`src/rtl/verify_checksum_if.sv`:
```
// ----------------------------------------------------------------------------
// verify_checksum_if
// Byte-stream and verdict bundle for the FIX checksum checker.
//   data_i / data_valid_i / start_i : inbound byte stream (driven by master)
//   done_o / pass_o / err_o         : one-cycle verdict pulse, pass flag, error code
//   recv_checksum_o                 : binary value of the received digits (low 8 bits)
//   calc_checksum_o                 : computed sum mod 256
// The master modport belongs to the byte source; the checker uses the slave modport.
// ----------------------------------------------------------------------------
interface verify_checksum_if;
    logic [7:0] data_i;
    logic       data_valid_i;
    logic       start_i;
    logic       done_o;
    logic       pass_o;
    logic [2:0] err_o;
    logic [7:0] recv_checksum_o;
    logic [7:0] calc_checksum_o;

    modport master (
        output data_i, data_valid_i, start_i,
        input  done_o, pass_o, err_o, recv_checksum_o, calc_checksum_o
    );

    modport slave (
        input  data_i, data_valid_i, start_i,
        output done_o, pass_o, err_o, recv_checksum_o, calc_checksum_o
    );
endinterface

```
`src/rtl/verify_checksum.sv`:
```
// ----------------------------------------------------------------------------
// verify_checksum
// Receive-side FIX checksum checker. Keeps a running mod-256 sum of the
// message, snapshots it at every SOH, recognises the "10=" trailer tag that
// follows an SOH, decodes the three ASCII digits and the closing SOH, and
// reports a verdict one cycle after the last accepted byte.
// Ports:
//   clk : clock, rising edge
//   rst : asynchronous active-low reset
//   bus : verify_checksum_if.slave (byte stream in, verdict out)
// Error codes: 0 none, 1 mismatch, 2 non-digit, 3 value>255,
//              4 missing terminator SOH, 5 length overflow.
// ----------------------------------------------------------------------------
module verify_checksum #(
    parameter logic [7:0]  SOH       = 8'h01,
    parameter logic [15:0] MAX_BYTES = 16'd4096
) (
    input  logic              clk,
    input  logic              rst,
    verify_checksum_if.slave  bus
);

    localparam logic [3:0] S_IDLE    = 4'd0;
    localparam logic [3:0] S_BODY    = 4'd1;
    localparam logic [3:0] S_SAW_SOH = 4'd2;
    localparam logic [3:0] S_SAW_1   = 4'd3;
    localparam logic [3:0] S_SAW_0   = 4'd4;
    localparam logic [3:0] S_DIG0    = 4'd5;
    localparam logic [3:0] S_DIG1    = 4'd6;
    localparam logic [3:0] S_DIG2    = 4'd7;
    localparam logic [3:0] S_TERM    = 4'd8;

    logic [3:0]  r_state;
    logic [7:0]  r_sum;
    logic [7:0]  r_snap;
    logic [15:0] r_len;
    logic [9:0]  r_val;
    logic        r_done;
    logic        r_pass;
    logic [2:0]  r_err;
    logic [7:0]  r_recv;
    logic [7:0]  r_calc;

    logic [7:0]  w_byte;
    logic        w_is_soh;
    logic        w_is_digit;
    logic        w_in_body;
    logic        w_len_over;
    logic [7:0]  w_sum_next;
    logic [9:0]  w_val_next;
    logic [2:0]  w_trailer_err;
    logic [3:0]  w_state_next;
    logic        w_finish;
    logic [2:0]  w_fin_err;

    assign w_byte     = bus.data_i;
    assign w_is_soh   = (w_byte == SOH);
    assign w_is_digit = (w_byte >= 8'h30) && (w_byte <= 8'h39);
    // Body-phase states where bytes feed the running sum and SOH snapshots.
    assign w_in_body  = (r_state == S_BODY) || (r_state == S_SAW_SOH) ||
                        (r_state == S_SAW_1) || (r_state == S_SAW_0);
    // Accepting one more byte when len already equals MAX_BYTES overflows.
    assign w_len_over = (r_len == MAX_BYTES);
    // Carry out of the 8-bit add is discarded: mod-256 arithmetic.
    assign w_sum_next = r_sum + w_byte;
    // For an ASCII digit the low nibble is already its binary value; 3 digits max 999.
    assign w_val_next = (r_val * 10'd10) + {6'd0, w_byte[3:0]};

    always_comb begin
        if (r_val > 10'd255)
            w_trailer_err = 3'd3;
        else if (r_val[7:0] != r_snap)
            w_trailer_err = 3'd1;
        else
            w_trailer_err = 3'd0;
    end

    always_comb begin
        w_state_next = r_state;
        w_finish     = 1'b0;
        w_fin_err    = 3'd0;
        if (bus.data_valid_i) begin
            if (bus.start_i) begin
                w_state_next = w_is_soh ? S_SAW_SOH : S_BODY;
            end else if (r_state != S_IDLE) begin
                if (w_len_over) begin
                    w_finish  = 1'b1;
                    w_fin_err = 3'd5;
                end else begin
                    case (r_state)
                        S_BODY:    w_state_next = w_is_soh ? S_SAW_SOH : S_BODY;
                        S_SAW_SOH: w_state_next = (w_byte == 8'h31) ? S_SAW_1 :
                                                  w_is_soh ? S_SAW_SOH : S_BODY;
                        S_SAW_1:   w_state_next = (w_byte == 8'h30) ? S_SAW_0 :
                                                  w_is_soh ? S_SAW_SOH : S_BODY;
                        S_SAW_0:   w_state_next = (w_byte == 8'h3D) ? S_DIG0 :
                                                  w_is_soh ? S_SAW_SOH : S_BODY;
                        S_DIG0, S_DIG1, S_DIG2: begin
                            if (w_is_digit) begin
                                w_state_next = r_state + 4'd1;
                            end else begin
                                w_finish  = 1'b1;
                                w_fin_err = 3'd2;
                            end
                        end
                        S_TERM: begin
                            w_finish  = 1'b1;
                            w_fin_err = w_is_soh ? w_trailer_err : 3'd4;
                        end
                        default:   w_state_next = S_IDLE;
                    endcase
                end
            end
        end
        if (w_finish)
            w_state_next = S_IDLE;
    end

    always_ff @(posedge clk or negedge rst) begin
        if (!rst) begin
            r_state <= S_IDLE;
            r_sum   <= 8'd0;
            r_snap  <= 8'd0;
            r_len   <= 16'd0;
            r_val   <= 10'd0;
            r_done  <= 1'b0;
            r_pass  <= 1'b0;
            r_err   <= 3'd0;
            r_recv  <= 8'd0;
            r_calc  <= 8'd0;
        end else begin
            r_done  <= w_finish;
            r_state <= w_state_next;
            if (bus.data_valid_i) begin
                if (bus.start_i) begin
                    // New message aborts any message in flight without a verdict.
                    r_sum  <= w_byte;
                    r_snap <= w_is_soh ? w_byte : 8'd0;
                    r_len  <= 16'd1;
                    r_val  <= 10'd0;
                end else if (r_state != S_IDLE && !w_len_over) begin
                    r_len <= r_len + 16'd1;
                    if (w_in_body) begin
                        r_sum <= w_sum_next;
                        if (w_is_soh)
                            r_snap <= w_sum_next;
                        // Entering the digit phase: start decoding from zero.
                        if (r_state == S_SAW_0 && w_byte == 8'h3D)
                            r_val <= 10'd0;
                    end else if ((r_state == S_DIG0 || r_state == S_DIG1 ||
                                  r_state == S_DIG2) && w_is_digit) begin
                        r_val <= w_val_next;
                    end
                end
            end
            if (w_finish) begin
                r_pass <= (w_fin_err == 3'd0);
                r_err  <= w_fin_err;
                r_recv <= r_val[7:0];
                r_calc <= r_snap;
            end
        end
    end

    assign bus.done_o          = r_done;
    assign bus.pass_o          = r_pass;
    assign bus.err_o           = r_err;
    assign bus.recv_checksum_o = r_recv;
    assign bus.calc_checksum_o = r_calc;

endmodule

```
`src/flat_wrapper.sv`:
```
// flat-port wrapper written by rule: the top's interface ports become plain ports
module verify_checksum_flat 
#(
    parameter logic [7:0]  SOH       = 8'h01,
    parameter logic [15:0] MAX_BYTES = 16'd4096
)
  (clk, rst, bus_data_i, bus_data_valid_i, bus_start_i, bus_done_o, bus_pass_o, bus_err_o, bus_recv_checksum_o, bus_calc_checksum_o);
  verify_checksum_if bus_i ();
  input  logic clk;
  input  logic rst;
  input wire logic [$bits(bus_i.data_i)-1:0] bus_data_i;
  input wire logic [$bits(bus_i.data_valid_i)-1:0] bus_data_valid_i;
  input wire logic [$bits(bus_i.start_i)-1:0] bus_start_i;
  output wire logic [$bits(bus_i.done_o)-1:0] bus_done_o;
  output wire logic [$bits(bus_i.pass_o)-1:0] bus_pass_o;
  output wire logic [$bits(bus_i.err_o)-1:0] bus_err_o;
  output wire logic [$bits(bus_i.recv_checksum_o)-1:0] bus_recv_checksum_o;
  output wire logic [$bits(bus_i.calc_checksum_o)-1:0] bus_calc_checksum_o;
  assign bus_i.data_i = bus_data_i;
  assign bus_i.data_valid_i = bus_data_valid_i;
  assign bus_i.start_i = bus_start_i;
  assign bus_done_o = bus_i.done_o;
  assign bus_pass_o = bus_i.pass_o;
  assign bus_err_o = bus_i.err_o;
  assign bus_recv_checksum_o = bus_i.recv_checksum_o;
  assign bus_calc_checksum_o = bus_i.calc_checksum_o;
  verify_checksum #(.SOH(SOH), .MAX_BYTES(MAX_BYTES)) u_core (.clk(clk), .rst(rst), .bus(bus_i));
endmodule
```
`config.mk`:
```
export PLATFORM = asap7
export DESIGN_NAME = verify_checksum_flat
export DESIGN_NICKNAME = d
export VERILOG_FILES = /design/src/rtl/verify_checksum_if.sv /design/src/rtl/verify_checksum.sv /design/src/flat_wrapper.sv
export SDC_FILE = /design/constraint.sdc
export NUM_CORES = 1
export LEC_CHECK = 0
export ABC_AREA = 1
export BUFFER_PORTS_ARGS = -buffer_cell BUFx2_ASAP7_75t_R
export CAP_MARGIN = 25
export CORE_MARGIN = 1
export CORE_UTILIZATION = 60
export CORNER = BC
export DETAILED_ROUTE_END_ITERATION = 10
export PLACE_DENSITY = 0.81
export SLEW_MARGIN = 20
export SYNTH_ARGS = -nofsm -noshare
export SYNTH_HDL_FRONTEND = slang
export SYNTH_SLANG_ARGS = --single-unit
```
`constraint.sdc`:
```
# times in ps, capacitances in fF
create_clock -name clk -period 390 [get_ports clk]
set_clock_uncertainty 10 [all_clocks]
set_input_delay 78 -clock clk [delete_from_list [all_inputs] [get_ports clk]]
set_output_delay 78 -clock clk [all_outputs]
set_load 0.5 [all_outputs]
```
## Yosys cells after proc, flatten, opt, wreduce, memory -nomap -nowiden

Cells that the tools add are included.

| storage, ports and cells | value |
|---|---|
| output and inout bits | 21 |
| logic and storage cells | 101 |
| bits in latches | 0 |
| ROM bits | 0 |
| flip-flop bits (word level) | 67 |
| RAM bits | 0 |
| memories | 0 |

| cells by class | value |
|---|---|
| bitwise operators | 0 |
| magnitude comparators | 3 |
| reduce and logical (&&, ||, !) cells | 24 |
| div/mod/pow operators | 0 |
| shift operators | 0 |
| multiply operators | 1 |
| $add $sub $neg | 4 |
| mux-type cells | 41 |
| equality and inequality tests | 18 |

Operators by type and width:

| operator | count |
|---|---|
| $mux W8 | 8 |
| $mux W10 | 5 |
| $mux W4 | 9 |
| $mux W16 | 2 |
| $eq A8 B6 Y1 const B | 3 |
| $pmux W4 S6 | 1 |
| $add A16 B1 Y16 const B | 1 |
| $eq A16 B13 Y1 const B | 1 |
| $eq A4 B3 Y1 const B | 4 |
| $mux W3 | 5 |
| $add A10 B4 Y10 | 1 |
| $gt A10 B8 Y1 const B | 1 |
| $mul A10 B3 Y9 const B | 1 |
| $add A8 B8 Y8 | 1 |
| $eq A4 B2 Y1 const B | 2 |
| $eq A8 B1 Y1 const B | 1 |
| $ge A8 B6 Y1 const B | 1 |
| $le A8 B6 Y1 const B | 1 |
| $ne A8 B8 Y1 | 1 |
| $reduce_and A4 Y1 | 2 |
| $reduce_bool A2 Y1 | 4 |
| $mux W1 | 6 |
| $mux W2 | 3 |
| $ne A3 B3 Y1 const B | 2 |
| 17 further kinds | 25 |

## Longest topological paths before layout

Gate-level depths: netlist of the first run.

| logic depth | value |
|---|---|
| depth after elaboration | 10 |
| depth in mapped cells | 16 |
| mapped depth without buffers | 16 |

## Least setup slack after synthesis of the first run

No wires, ideal clock.

| path | value |
|---|---|
| path type | in2reg |
| from | in bus_data_i[0] |
| to | reg u_core.r_sum[7] |
| stages on the path | 15 |
| slack | 71.5 ps |
| arrival | 293.7 ps |
| cells stage by stage | INVx2 -> NOR2x1 -> FAx1 -> INVx1 -> AO21x1 -> OAI21x1 -> NOR2x1 -> INVx1 -> AO22x1 -> FAx1 -> NAND2x1 -> AND2x2 -> OA21x2 -> AO21x1 -> AO21x1 |

| on the way | value |
|---|---|
| cells in the longest elaborated chain, start to end | 4 |

RTL lines:

| what | line | RTL |
|---|---|---|
| start: declaration | flat_wrapper.sv:11 | `input wire logic [$bits(bus_i.data_i)-1:0] bus_data_i;` |
| $add A8 B8 Y8 | verify_checksum.sv:65 | `assign w_sum_next = r_sum + w_byte;` |
| $mux W8 | verify_checksum.sv:143 | `if (w_in_body) begin` |
| $mux W8 | verify_checksum.sv:141 | `end else if (r_state != S_IDLE && !w_len_over) begin` |
| $mux W8 | verify_checksum.sv:135 | `if (bus.start_i) begin` |
| end signal: assignment | verify_checksum.sv:137 | `r_sum <= w_byte;` |
| end signal: assignment | verify_checksum.sv:144 | `r_sum <= w_sum_next;` |
| end: declaration | verify_checksum.sv:34 | `logic [7:0] r_sum;` |

Every way passes these cells. The select of a mux whose other input is x is not followed.
A chain may end at the register's enable or synchronous reset.

## Final worst setup path of the first run

Same ends and word-level chain as after synthesis.

==> results of run 1 <==
[power by group through the flow]
stage	Sequential [mW]	Combinational (mW)	Clock [mW]
after floorplan	0.272	0.285	0
after global placement	0.283	0.300	0
after detailed placement	0.283	0.305	0
after CTS	0.279	0.306	0.191
after global routing	0.281	0.322	0.201
final	0.279	0.309	0.189
[registers in the layout, indices dropped and copies added (netlist names)]
register and flops:
u_core.r_sum 8, u_core.r_snap 8, u_core.r_len 16, u_core.bus.recv_checksum_o 8
u_core.bus.done_o 1, u_core.bus.err_o 3, u_core.bus.calc_checksum_o 8, u_core.r_val 10
u_core.r_state 4, u_core.bus.pass_o 1
[worst max-delay path, stage by stage]
cell and delay (ps):
BUFx2_ASAP7_75t_R 15, INVx2_ASAP7_75t_R 13, NOR2x1_ASAP7_75t_R 14, FAx1_ASAP7_75t_R 20, INVx1_ASAP7_75t_R 19, OAI21x1_ASAP7_75t_R 12
INVx1_ASAP7_75t_R 9, OAI21x1_ASAP7_75t_R 13, NOR2x1_ASAP7_75t_R 9, INVx1_ASAP7_75t_R 8, AO22x1_ASAP7_75t_R 21, FAx1_ASAP7_75t_R 21
NAND2x1_ASAP7_75t_R 15, AND2x2_ASAP7_75t_R 15, OA21x2_ASAP7_75t_R 17, AO21x1_ASAP7_75t_R 12, AO21x1_ASAP7_75t_R 13
[area by class of cell]
class | instances | area (um2) | area share
well taps | 78 | 2.27 | 0.0289
tie cells | 67 | 2.93 | 0.0372
clock inverters | 3 | 0.248 | 0.00315
clock buffers | 13 | 1.47 | 0.0187
inverters | 85 | 3.95 | 0.0502
flip-flops and latches | 67 | 25.4 | 0.323
multi-input cells | 366 | 39.0 | 0.496
repair buffers | 39 | 3.41 | 0.0433
[through the flow]
| stage | power (mW) | cell area [um2] | setup WS (ps) | cells |
|---|---|---|---|---|
| 2_1_floorplan | 0.557 | 73.5 | 71.5 | 606 |
| 3_3_place_gp | 0.583 | 76.3 | 45.7 | 700 |
| 3_5_place_dp | 0.588 | 76.3 | 39.3 | 700 |
| 4_1_cts | 0.775 | 78.1 | 86.6 | 716 |
| 5_1_grt | 0.804 | 78.7 | 77.9 | 718 |
| 6_report | 0.777 | 78.7 | 85.9 | 718 |
[layer usage]
metal	routed length, um	GRT usage	vias to the layer above
M7	0	0	-
M6	0	0	0
M5	21	0.0225	0
M4	100	0.0239	28
M3	627	0.191	230
M2	453	0.220	2611
M1	-	-	1821
[synthesized netlist by cell type, drive strengths merged]
library cell  instances  area, um2
NAND3                 5       1.06
OA21                 19       1.94
OR3                   1     0.0875
NAND2                67       6.15
AO21                 51       4.46
AO22                  1      0.131
AND4                  4      0.408
MAJ                   1      0.131
OAI21                38       4.43
OA211                 2      0.233
OAI22                 8       1.17
BUF                  21       2.16
INV                  85       3.95
TIEHI                 1     0.0437
AOI21                19       2.22
XOR2                 22       3.53
AND3                 16       1.40
FA                    6       1.22
DFFASRHQN            67       25.4
XNOR2                 6      0.962
OR4                   5      0.510
NOR2                 67       6.04
NOR3                  5      0.802
OR2                   2      0.175
AND2                 21       1.95
[path summary, 6_finish.rpt]
| path | start | end | slack (ps) | cells past startpoint |
|---|---|---|---|---|
| max | bus_data_i[0] | u_core.r_sum[7]$_DFFE_PN0P_ | 86 | 17 |
| min | rst | u_core.r_sum[4]$_DFFE_PN0P_ | 30 | 1 |
| max reg2reg | u_core.r_sum[0]$_DFFE_PN0P_ | u_core.r_sum[7]$_DFFE_PN0P_ | 88 | 15 |
| min reg2reg | u_core.r_len[1]$_DFFE_PN0P_ | u_core.r_len[1]$_DFFE_PN0P_ | 33 | 1 |
| max in group asynchronous | rst | u_core.r_len[10]$_DFFE_PN0P_ | 255 | 3 |
| min in group clk | u_core.r_len[1]$_DFFE_PN0P_ | u_core.r_len[1]$_DFFE_PN0P_ | 33 | 1 |
[cell families after synthesis]
logic type | after synthesis | synth area share
compound gates | 138 | 0.207
xor+xnor | 28 | 0.0636
fa+ha+maj | 7 | 0.0192
buf+inv | 106 | 0.0866
flops | 67 | 0.360
other cells | 1 | 0.000620
simple gates | 193 | 0.263
==> impl_metrics.prom, run 1 <==
# TYPE chip_impl_metric gauge
chip_impl_metric{name="yosys.cell_types.count",unit=""} 36
chip_impl_info{name="critical_path.startpoint_type",value="input pin"} 1
chip_impl_metric{name="io-pin-count",unit=""} 33
chip_impl_info{name="layout.cells.most_common_list",value="74 x INVx1_ASAP7_75t_R, 67 x DFFASRHQNx1_ASAP7_75t_R, 67 x TIEHIx1_ASAP7_75t_R, 64 x NOR2x1_ASAP7_75t_R, 62 x NAND2x1_ASAP7_75t_R"} 1
chip_impl_metric{name="worstSkewPairLatency",unit="ps"} 47
chip_impl_metric{name="cts-buffers-inserted",unit=""} 9
chip_impl_metric{name="finalWeightedCongestion",unit=""} 0.550
chip_impl_metric{name="htree_levels",unit=""} 3
chip_impl_metric{name="yosys_warn_count",unit=""} 1
chip_impl_metric{name="timing.final.setup_violations",unit=""} 0
chip_impl_metric{name="synth.yosys.seq_area_share",unit=""} 0.360
chip_impl_metric{name="filler_cell_count",unit=""} 593
chip_impl_metric{name="final.min_clock_period",unit="ps"} 304
chip_impl_metric{name="max-slew-margin-rel",unit=""} 0.687
chip_impl_metric{name="highest_ir_drop_seen_on_vdd",unit="V"} 0.00419
chip_impl_metric{name="global_route.overflow_total",unit=""} 0
chip_impl_metric{name="grt_pass1_vias",unit=""} 4452
chip_impl_metric{name="synth.cell_area",unit="um2"} 70.6
chip_impl_info{name="clk_root_buffer_cell",value="BUFx4_ASAP7_75t_R"} 1
chip_impl_metric{name="finish.utilization",unit=""} 0.692
chip_impl_metric{name="clkSlewWorstSetupHoldPaths",unit="ps"} 16
chip_impl_metric{name="insertedDiodeCount",unit=""} 0
chip_impl_info{name="outcome",value="completed"} 1
chip_impl_metric{name="number_of_instances_resized_during_post_cts_repair",unit=""} 0
chip_impl_metric{name="cap_violations",unit=""} 0
chip_impl_metric{name="final_nets",unit=""} 653
chip_impl_metric{name="fp.dieH",unit="um"} 12.8
chip_impl_metric{name="power.clock.fraction",unit=""} 0.243
chip_impl_metric{name="initial_utilization",unit=""} 0.621
chip_impl_metric{name="dr.first_iter.drc_count",unit=""} 126
chip_impl_metric{name="fmax",unit="GHz"} 3.29
chip_impl_metric{name="via_count",unit=""} 4690
chip_impl_metric{name="cts.sinks",unit=""} 67
chip_impl_metric{name="grt_max_degree",unit=""} 68
chip_impl_metric{name="worst-path-max-fanout",unit=""} 5
chip_impl_metric{name="grt_pass1_wl",unit="um"} 2030
chip_impl_metric{name="cts_setup_buffers",unit=""} 0
chip_impl_metric{name="final_wirelength",unit="um"} 1200
chip_impl_info{name="hold_path.class",value="input pin to asynchronous set/reset pin"} 1
chip_impl_metric{name="floorplan.core_area",unit="um2"} 114
chip_impl_metric{name="syn_inst",unit=""} 540
chip_impl_metric{name="holdWs",unit="ps"} 30.2
chip_impl_metric{name="power.share.sequential",unit=""} 0.359
chip_impl_metric{name="post_route_cells_drive_above_1_share",unit=""} 0.233
chip_impl_metric{name="ant_nets",unit=""} 0
chip_impl_metric{name="power.switching",unit="mW"} 0.304
chip_impl_metric{name="post_synth.cell_area_avg",unit="um2"} 0.131
chip_impl_metric{name="route.detailed.wl_per_inst",unit="um"} 1.68
chip_impl_metric{name="min_period_over_period",unit=""} 0.780
chip_impl_metric{name="remaining_drc_errors",unit=""} 0
chip_impl_metric{name="timing.final.hold_violations",unit=""} 0
chip_impl_metric{name="placement.io_buffers",unit=""} 32
chip_impl_metric{name="post_cts_hold_buffer_count",unit=""} 0
chip_impl_metric{name="worst_ep_arrival_time",unit="ps"} 326
chip_impl_metric{name="combPwrFrac",unit=""} 0.398
chip_impl_info{name="most_common_cell_after_layout_fill_and_taps_aside",value="INVx1_ASAP7_75t_R"} 1
chip_impl_metric{name="route.detailed.vias_per_inst",unit=""} 6.53
chip_impl_metric{name="tightest_slew",unit="ps"} 100
chip_impl_metric{name="rows",unit=""} 39
chip_impl_metric{name="area_growth_syn_to_layout",unit="%"} 11.5
chip_impl_metric{name="final.setup.tns",unit="ps"} 0
chip_impl_info{name="rsz0062_at_grt",value="no"} 1
chip_impl_info{name="critical_path.endpoint_type",value="register"} 1
chip_impl_metric{name="p_leak",unit="nW"} 41.0
chip_impl_metric{name="floorplan.die_area",unit="um2"} 165
chip_impl_metric{name="cp_data_required_time",unit="ps"} 412
chip_impl_metric{name="cts.path.max_buffers",unit=""} 2
chip_impl_metric{name="slew_viols_final",unit=""} 0
chip_impl_metric{name="internal-power",unit="mW"} 0.473
chip_impl_metric{name="chipWidth",unit="um"} 12.8
chip_impl_info{name="cts_tree",value="done"} 1
chip_impl_metric{name="first_pass_iters",unit=""} 4
chip_impl_metric{name="yosys_register_bits",unit=""} 67
chip_impl_metric{name="power.share.switching",unit=""} 0.391
chip_impl_metric{name="grt_usage",unit=""} 0.0935
chip_impl_metric{name="dpl.hpwl",unit="um"} 924
chip_impl_metric{name="power-per-cell-area",unit="nW/um2"} 9870
chip_impl_info{name="critPathKind",value="input pin to register"} 1
(Power assumes the default switching activity.)
==> run 2, diff against run 1 <==
Settings changed: CORE_UTILIZATION 60 to 56, PLACE_DENSITY 0.81 to 0.79.
Clock period 390 ps to 250 ps, I/O delays scaled along.
==> run 2 against run 1 <==
The run now ends with negative setup slack unresolved; via count rose by 6.7%; cell area rose by 8.9%; combinational power rose by 86%; sequential share of layout area fell by 2.6 points; register-to-register slack got worse by 110 ps; core utilization rose by 0.066 points; hold slack got worse by 26 ps; critical path type is now register to register.
==> impl_metrics.prom, run 2 (synthesis gave the netlist of run 1 again) <==
# TYPE chip_impl_metric gauge
chip_impl_info{name="hold_path.class",value="input pin to asynchronous set/reset pin"} 1
chip_impl_metric{name="area_growth_syn_to_layout",unit="%"} 21.5
chip_impl_metric{name="clkSlewWorstSetupHoldPaths",unit="ps"} 18
chip_impl_metric{name="final_nets",unit=""} 723
chip_impl_metric{name="dr.first_iter.drc_count",unit=""} 89
chip_impl_metric{name="finalWeightedCongestion",unit=""} 0.536
chip_impl_metric{name="grt_pass1_wl",unit="um"} 2150
chip_impl_metric{name="global_route.overflow_total",unit=""} 0
chip_impl_info{name="top_regs",value="u_core.r_len (16), u_core.r_val (10)"} 1
chip_impl_metric{name="htree_levels",unit=""} 3
chip_impl_metric{name="worstSkewPairLatency",unit="ps"} 48
chip_impl_metric{name="timing.final.setup_violations",unit=""} 4
chip_impl_metric{name="chipWidth",unit="um"} 13.2
chip_impl_metric{name="cell_area_placed",unit="um2"} 82.1
chip_impl_metric{name="power.share.switching",unit=""} 0.388
chip_impl_info{name="most_common_cell_after_layout_fill_and_taps_aside",value="INVx1_ASAP7_75t_R"} 1
chip_impl_metric{name="initial_utilization",unit=""} 0.570
chip_impl_metric{name="final.min_clock_period",unit="ps"} 272
chip_impl_metric{name="route.detailed.wl_per_inst",unit="um"} 1.67
chip_impl_info{name="cell_breakdown_of_the_critical_path",value="NOR2x2 -> FAx1 -> INVx1 -> AO21x1 -> OAI21x1 -> NOR2x1 -> INVx1 -> AO22x2 -> FAx1 -> NAND2x1 -> AND2x2 -> OA21x2 -> AO21x1 -> AO21x1"} 1
chip_impl_metric{name="tightest_slew",unit="ps"} 112
chip_impl_metric{name="cts-buffers-inserted",unit=""} 9
chip_impl_metric{name="worst_ep_arrival_time",unit="ps"} 296
chip_impl_metric{name="post_route_cells_drive_above_1_share",unit=""} 0.321
chip_impl_info{name="layout.cells.most_common_list",value="70 x INVx1_ASAP7_75t_R, 68 x BUFx3_ASAP7_75t_R, 67 x DFFASRHQNx1_ASAP7_75t_R, 67 x TIEHIx1_ASAP7_75t_R, 62 x NOR2x1_ASAP7_75t_R"} 1
chip_impl_metric{name="insertedDiodeCount",unit=""} 0
chip_impl_metric{name="cts.sinks",unit=""} 67
chip_impl_metric{name="detailedPlace.worstSlack",unit="ps"} -41.2
chip_impl_metric{name="design_area",unit="um2"} 85.7
chip_impl_metric{name="io-pin-count",unit=""} 33
chip_impl_metric{name="grt_pass1_vias",unit=""} 4716
chip_impl_metric{name="grt_usage",unit=""} 0.0943
chip_impl_metric{name="first_pass_iters",unit=""} 3
chip_impl_metric{name="totalPowerFinal",unit="mW"} 1.30
chip_impl_metric{name="rows",unit=""} 41
chip_impl_metric{name="min_period_over_period",unit=""} 1.09
chip_impl_info{name="critPathKind",value="register to register"} 1
chip_impl_metric{name="cap_violations",unit=""} 0
chip_impl_metric{name="p_leak",unit="nW"} 50.6
chip_impl_info{name="cpMostUsedCell",value="AO21x1_ASAP7_75t_R"} 1
chip_impl_metric{name="ant_nets",unit=""} 0
chip_impl_metric{name="power.switching",unit="mW"} 0.506
chip_impl_info{name="cts_tree",value="done"} 1
chip_impl_info{name="critical_path.startpoint_type",value="register"} 1
chip_impl_metric{name="highest_ir_drop_seen_on_vdd",unit="V"} 0.00707
chip_impl_metric{name="cp_slowest_stage_delay",unit="ps"} 50
chip_impl_info{name="rsz0062_at_grt",value="yes"} 1
chip_impl_metric{name="cp_data_required_time",unit="ps"} 275
chip_impl_metric{name="dpl.hpwl",unit="um"} 1020
chip_impl_metric{name="slew_viols_final",unit=""} 0
chip_impl_metric{name="power.clock.fraction",unit=""} 0.231
chip_impl_metric{name="combPwrFrac",unit=""} 0.441
chip_impl_metric{name="via_count",unit=""} 5006
chip_impl_info{name="critical_path.endpoint_type",value="register"} 1
chip_impl_info{name="regMostFlops",value="u_core.r_len"} 1
chip_impl_metric{name="placement.io_buffers",unit=""} 32
chip_impl_metric{name="grt_max_degree",unit=""} 68
chip_impl_metric{name="floorplan.core_area",unit="um2"} 124
chip_impl_metric{name="final_wirelength",unit="um"} 1320
chip_impl_info{name="clk_root_buffer_cell",value="BUFx4_ASAP7_75t_R"} 1
chip_impl_metric{name="remaining_drc_errors",unit=""} 0
chip_impl_metric{name="timing.final.ws_setup",unit="ps"} -21.9
chip_impl_metric{name="internal-power",unit="mW"} 0.799
chip_impl_metric{name="route.detailed.vias_per_inst",unit=""} 6.32
chip_impl_info{name="worst_path_max_delay_cell",value="DFFASRHQNx1_ASAP7_75t_R"} 1
chip_impl_metric{name="fmax",unit="GHz"} 3.68
chip_impl_metric{name="largest_register_ff_count",unit=""} 16
chip_impl_metric{name="worst-path-max-fanout",unit=""} 3
chip_impl_info{name="critical_path_start",value="u_core.r_sum[0]$_DFFE_PN0P_"} 1
chip_impl_metric{name="final.setup.tns",unit="ps"} -50.5
chip_impl_metric{name="max-slew-margin-rel",unit=""} 0.650
chip_impl_metric{name="floorplan.die_area",unit="um2"} 175
chip_impl_metric{name="cts.path.max_buffers",unit=""} 2
chip_impl_metric{name="power-per-cell-area",unit="nW/um2"} 15200
chip_impl_metric{name="power.share.sequential",unit=""} 0.328
chip_impl_info{name="r2r-start",value="u_core.r_sum[0]$_DFFE_PN0P_"} 1
chip_impl_metric{name="worst_reg_to_reg_cells",unit=""} 14
chip_impl_info{name="outcome",value="finished with violations"} 1
chip_impl_info{name="failed_checks",value="negative setup slack"} 1
chip_impl_metric{name="fp.dieH",unit="um"} 13.2
chip_impl_metric{name="timing.final.hold_violations",unit=""} 0
## run 2: changes by cell type in the layout (fill, tap and decap cells not counted), sizes merged
cell / delta
INV: +2
BUF: +68
## run 2: power by group through the flow
stage | sequential, mW | clock [mW] | combinational [mW]
3_3_place_gp | 0.435 | 0 | 0.538
6_report | 0.429 | 0.301 | 0.575
2_1_floorplan | 0.426 | 0 | 0.446
3_5_place_dp | 0.436 | 0 | 0.546
4_1_cts | 0.429 | 0.304 | 0.555
5_1_grt | 0.433 | 0.318 | 0.598
## run 2: layer usage
metal / wire length, um / part of all wire / vias up / GRT usage
M1: - / - / 1960 / -
M2: 468 / 0.35 / 2760 / 0.205
M3: 708 / 0.54 / 252 / 0.204
M4: 106 / 0.080 / 34 / 0.0234
M5: 34 / 0.026 / 0 / 0.0277
M6: 0 / 0 / 0 / 0
M7: 0 / 0 / - / 0
## run 2: stage by stage
stage,utilization,cells,hold slack (ps)
finish,0.693,792,4.72
global route,0.693,792,4.85
CTS,0.679,776,9.59
detailed placement,0.664,758,33.8
global placement,0.664,758,32.5
floorplan,-,606,23.1
## run 2: worst max-delay path: cells and delay by family, from the launching register on
kind,cells,cell delay (ps)
adder cells (fa/ha/maj),2,34
flip-flops,1,50
AND/OR/NAND/NOR,4,46
AO/OA/AOI/OAI,6,94
buffers and inverters,2,25
## run 2: area by class of cell
cell class | count | area [um2]
multi-input cells | 366 | 39.3
fillers | 636 | 38.0
flip-flops and latches | 67 | 25.4
repair buffers | 109 | 9.89
inverters | 85 | 4.04
tie cells | 67 | 2.93
well taps | 82 | 2.39
clock buffers | 11 | 1.33
clock inverters | 5 | 0.408
## run 2: final timing paths
| kind | endpoint | slack, ps |
|---|---|---|
| worst max-delay path | u_core.r_sum[7]$_DFFE_PN0P_ | -22 |
| worst min-delay path | u_core.bus.calc_checksum_o[4]$_DFFE_PN0P_ | 5 |
| worst max register to register | u_core.r_sum[7]$_DFFE_PN0P_ | -22 |
| worst min register to register | u_core.r_len[1]$_DFFE_PN0P_ | 34 |
| max in group asynchronous | u_core.r_state[0]$_DFFE_PN0P_ | 188 |
| min in group clk | u_core.r_len[1]$_DFFE_PN0P_ | 13 |
## run 2: what timing repair did
| item | in CTS | in global routing |
|---|---|---|
| setup endpoints to repair | 4 | 12 |
| pin swaps | 1 | 14 |
| hold buffers | 0 | 0 |
| endpoints found under the hold margin | 0 | 0 |
| setup buffers | 2 | 16 |
| resized for setup | 0 | 3 |
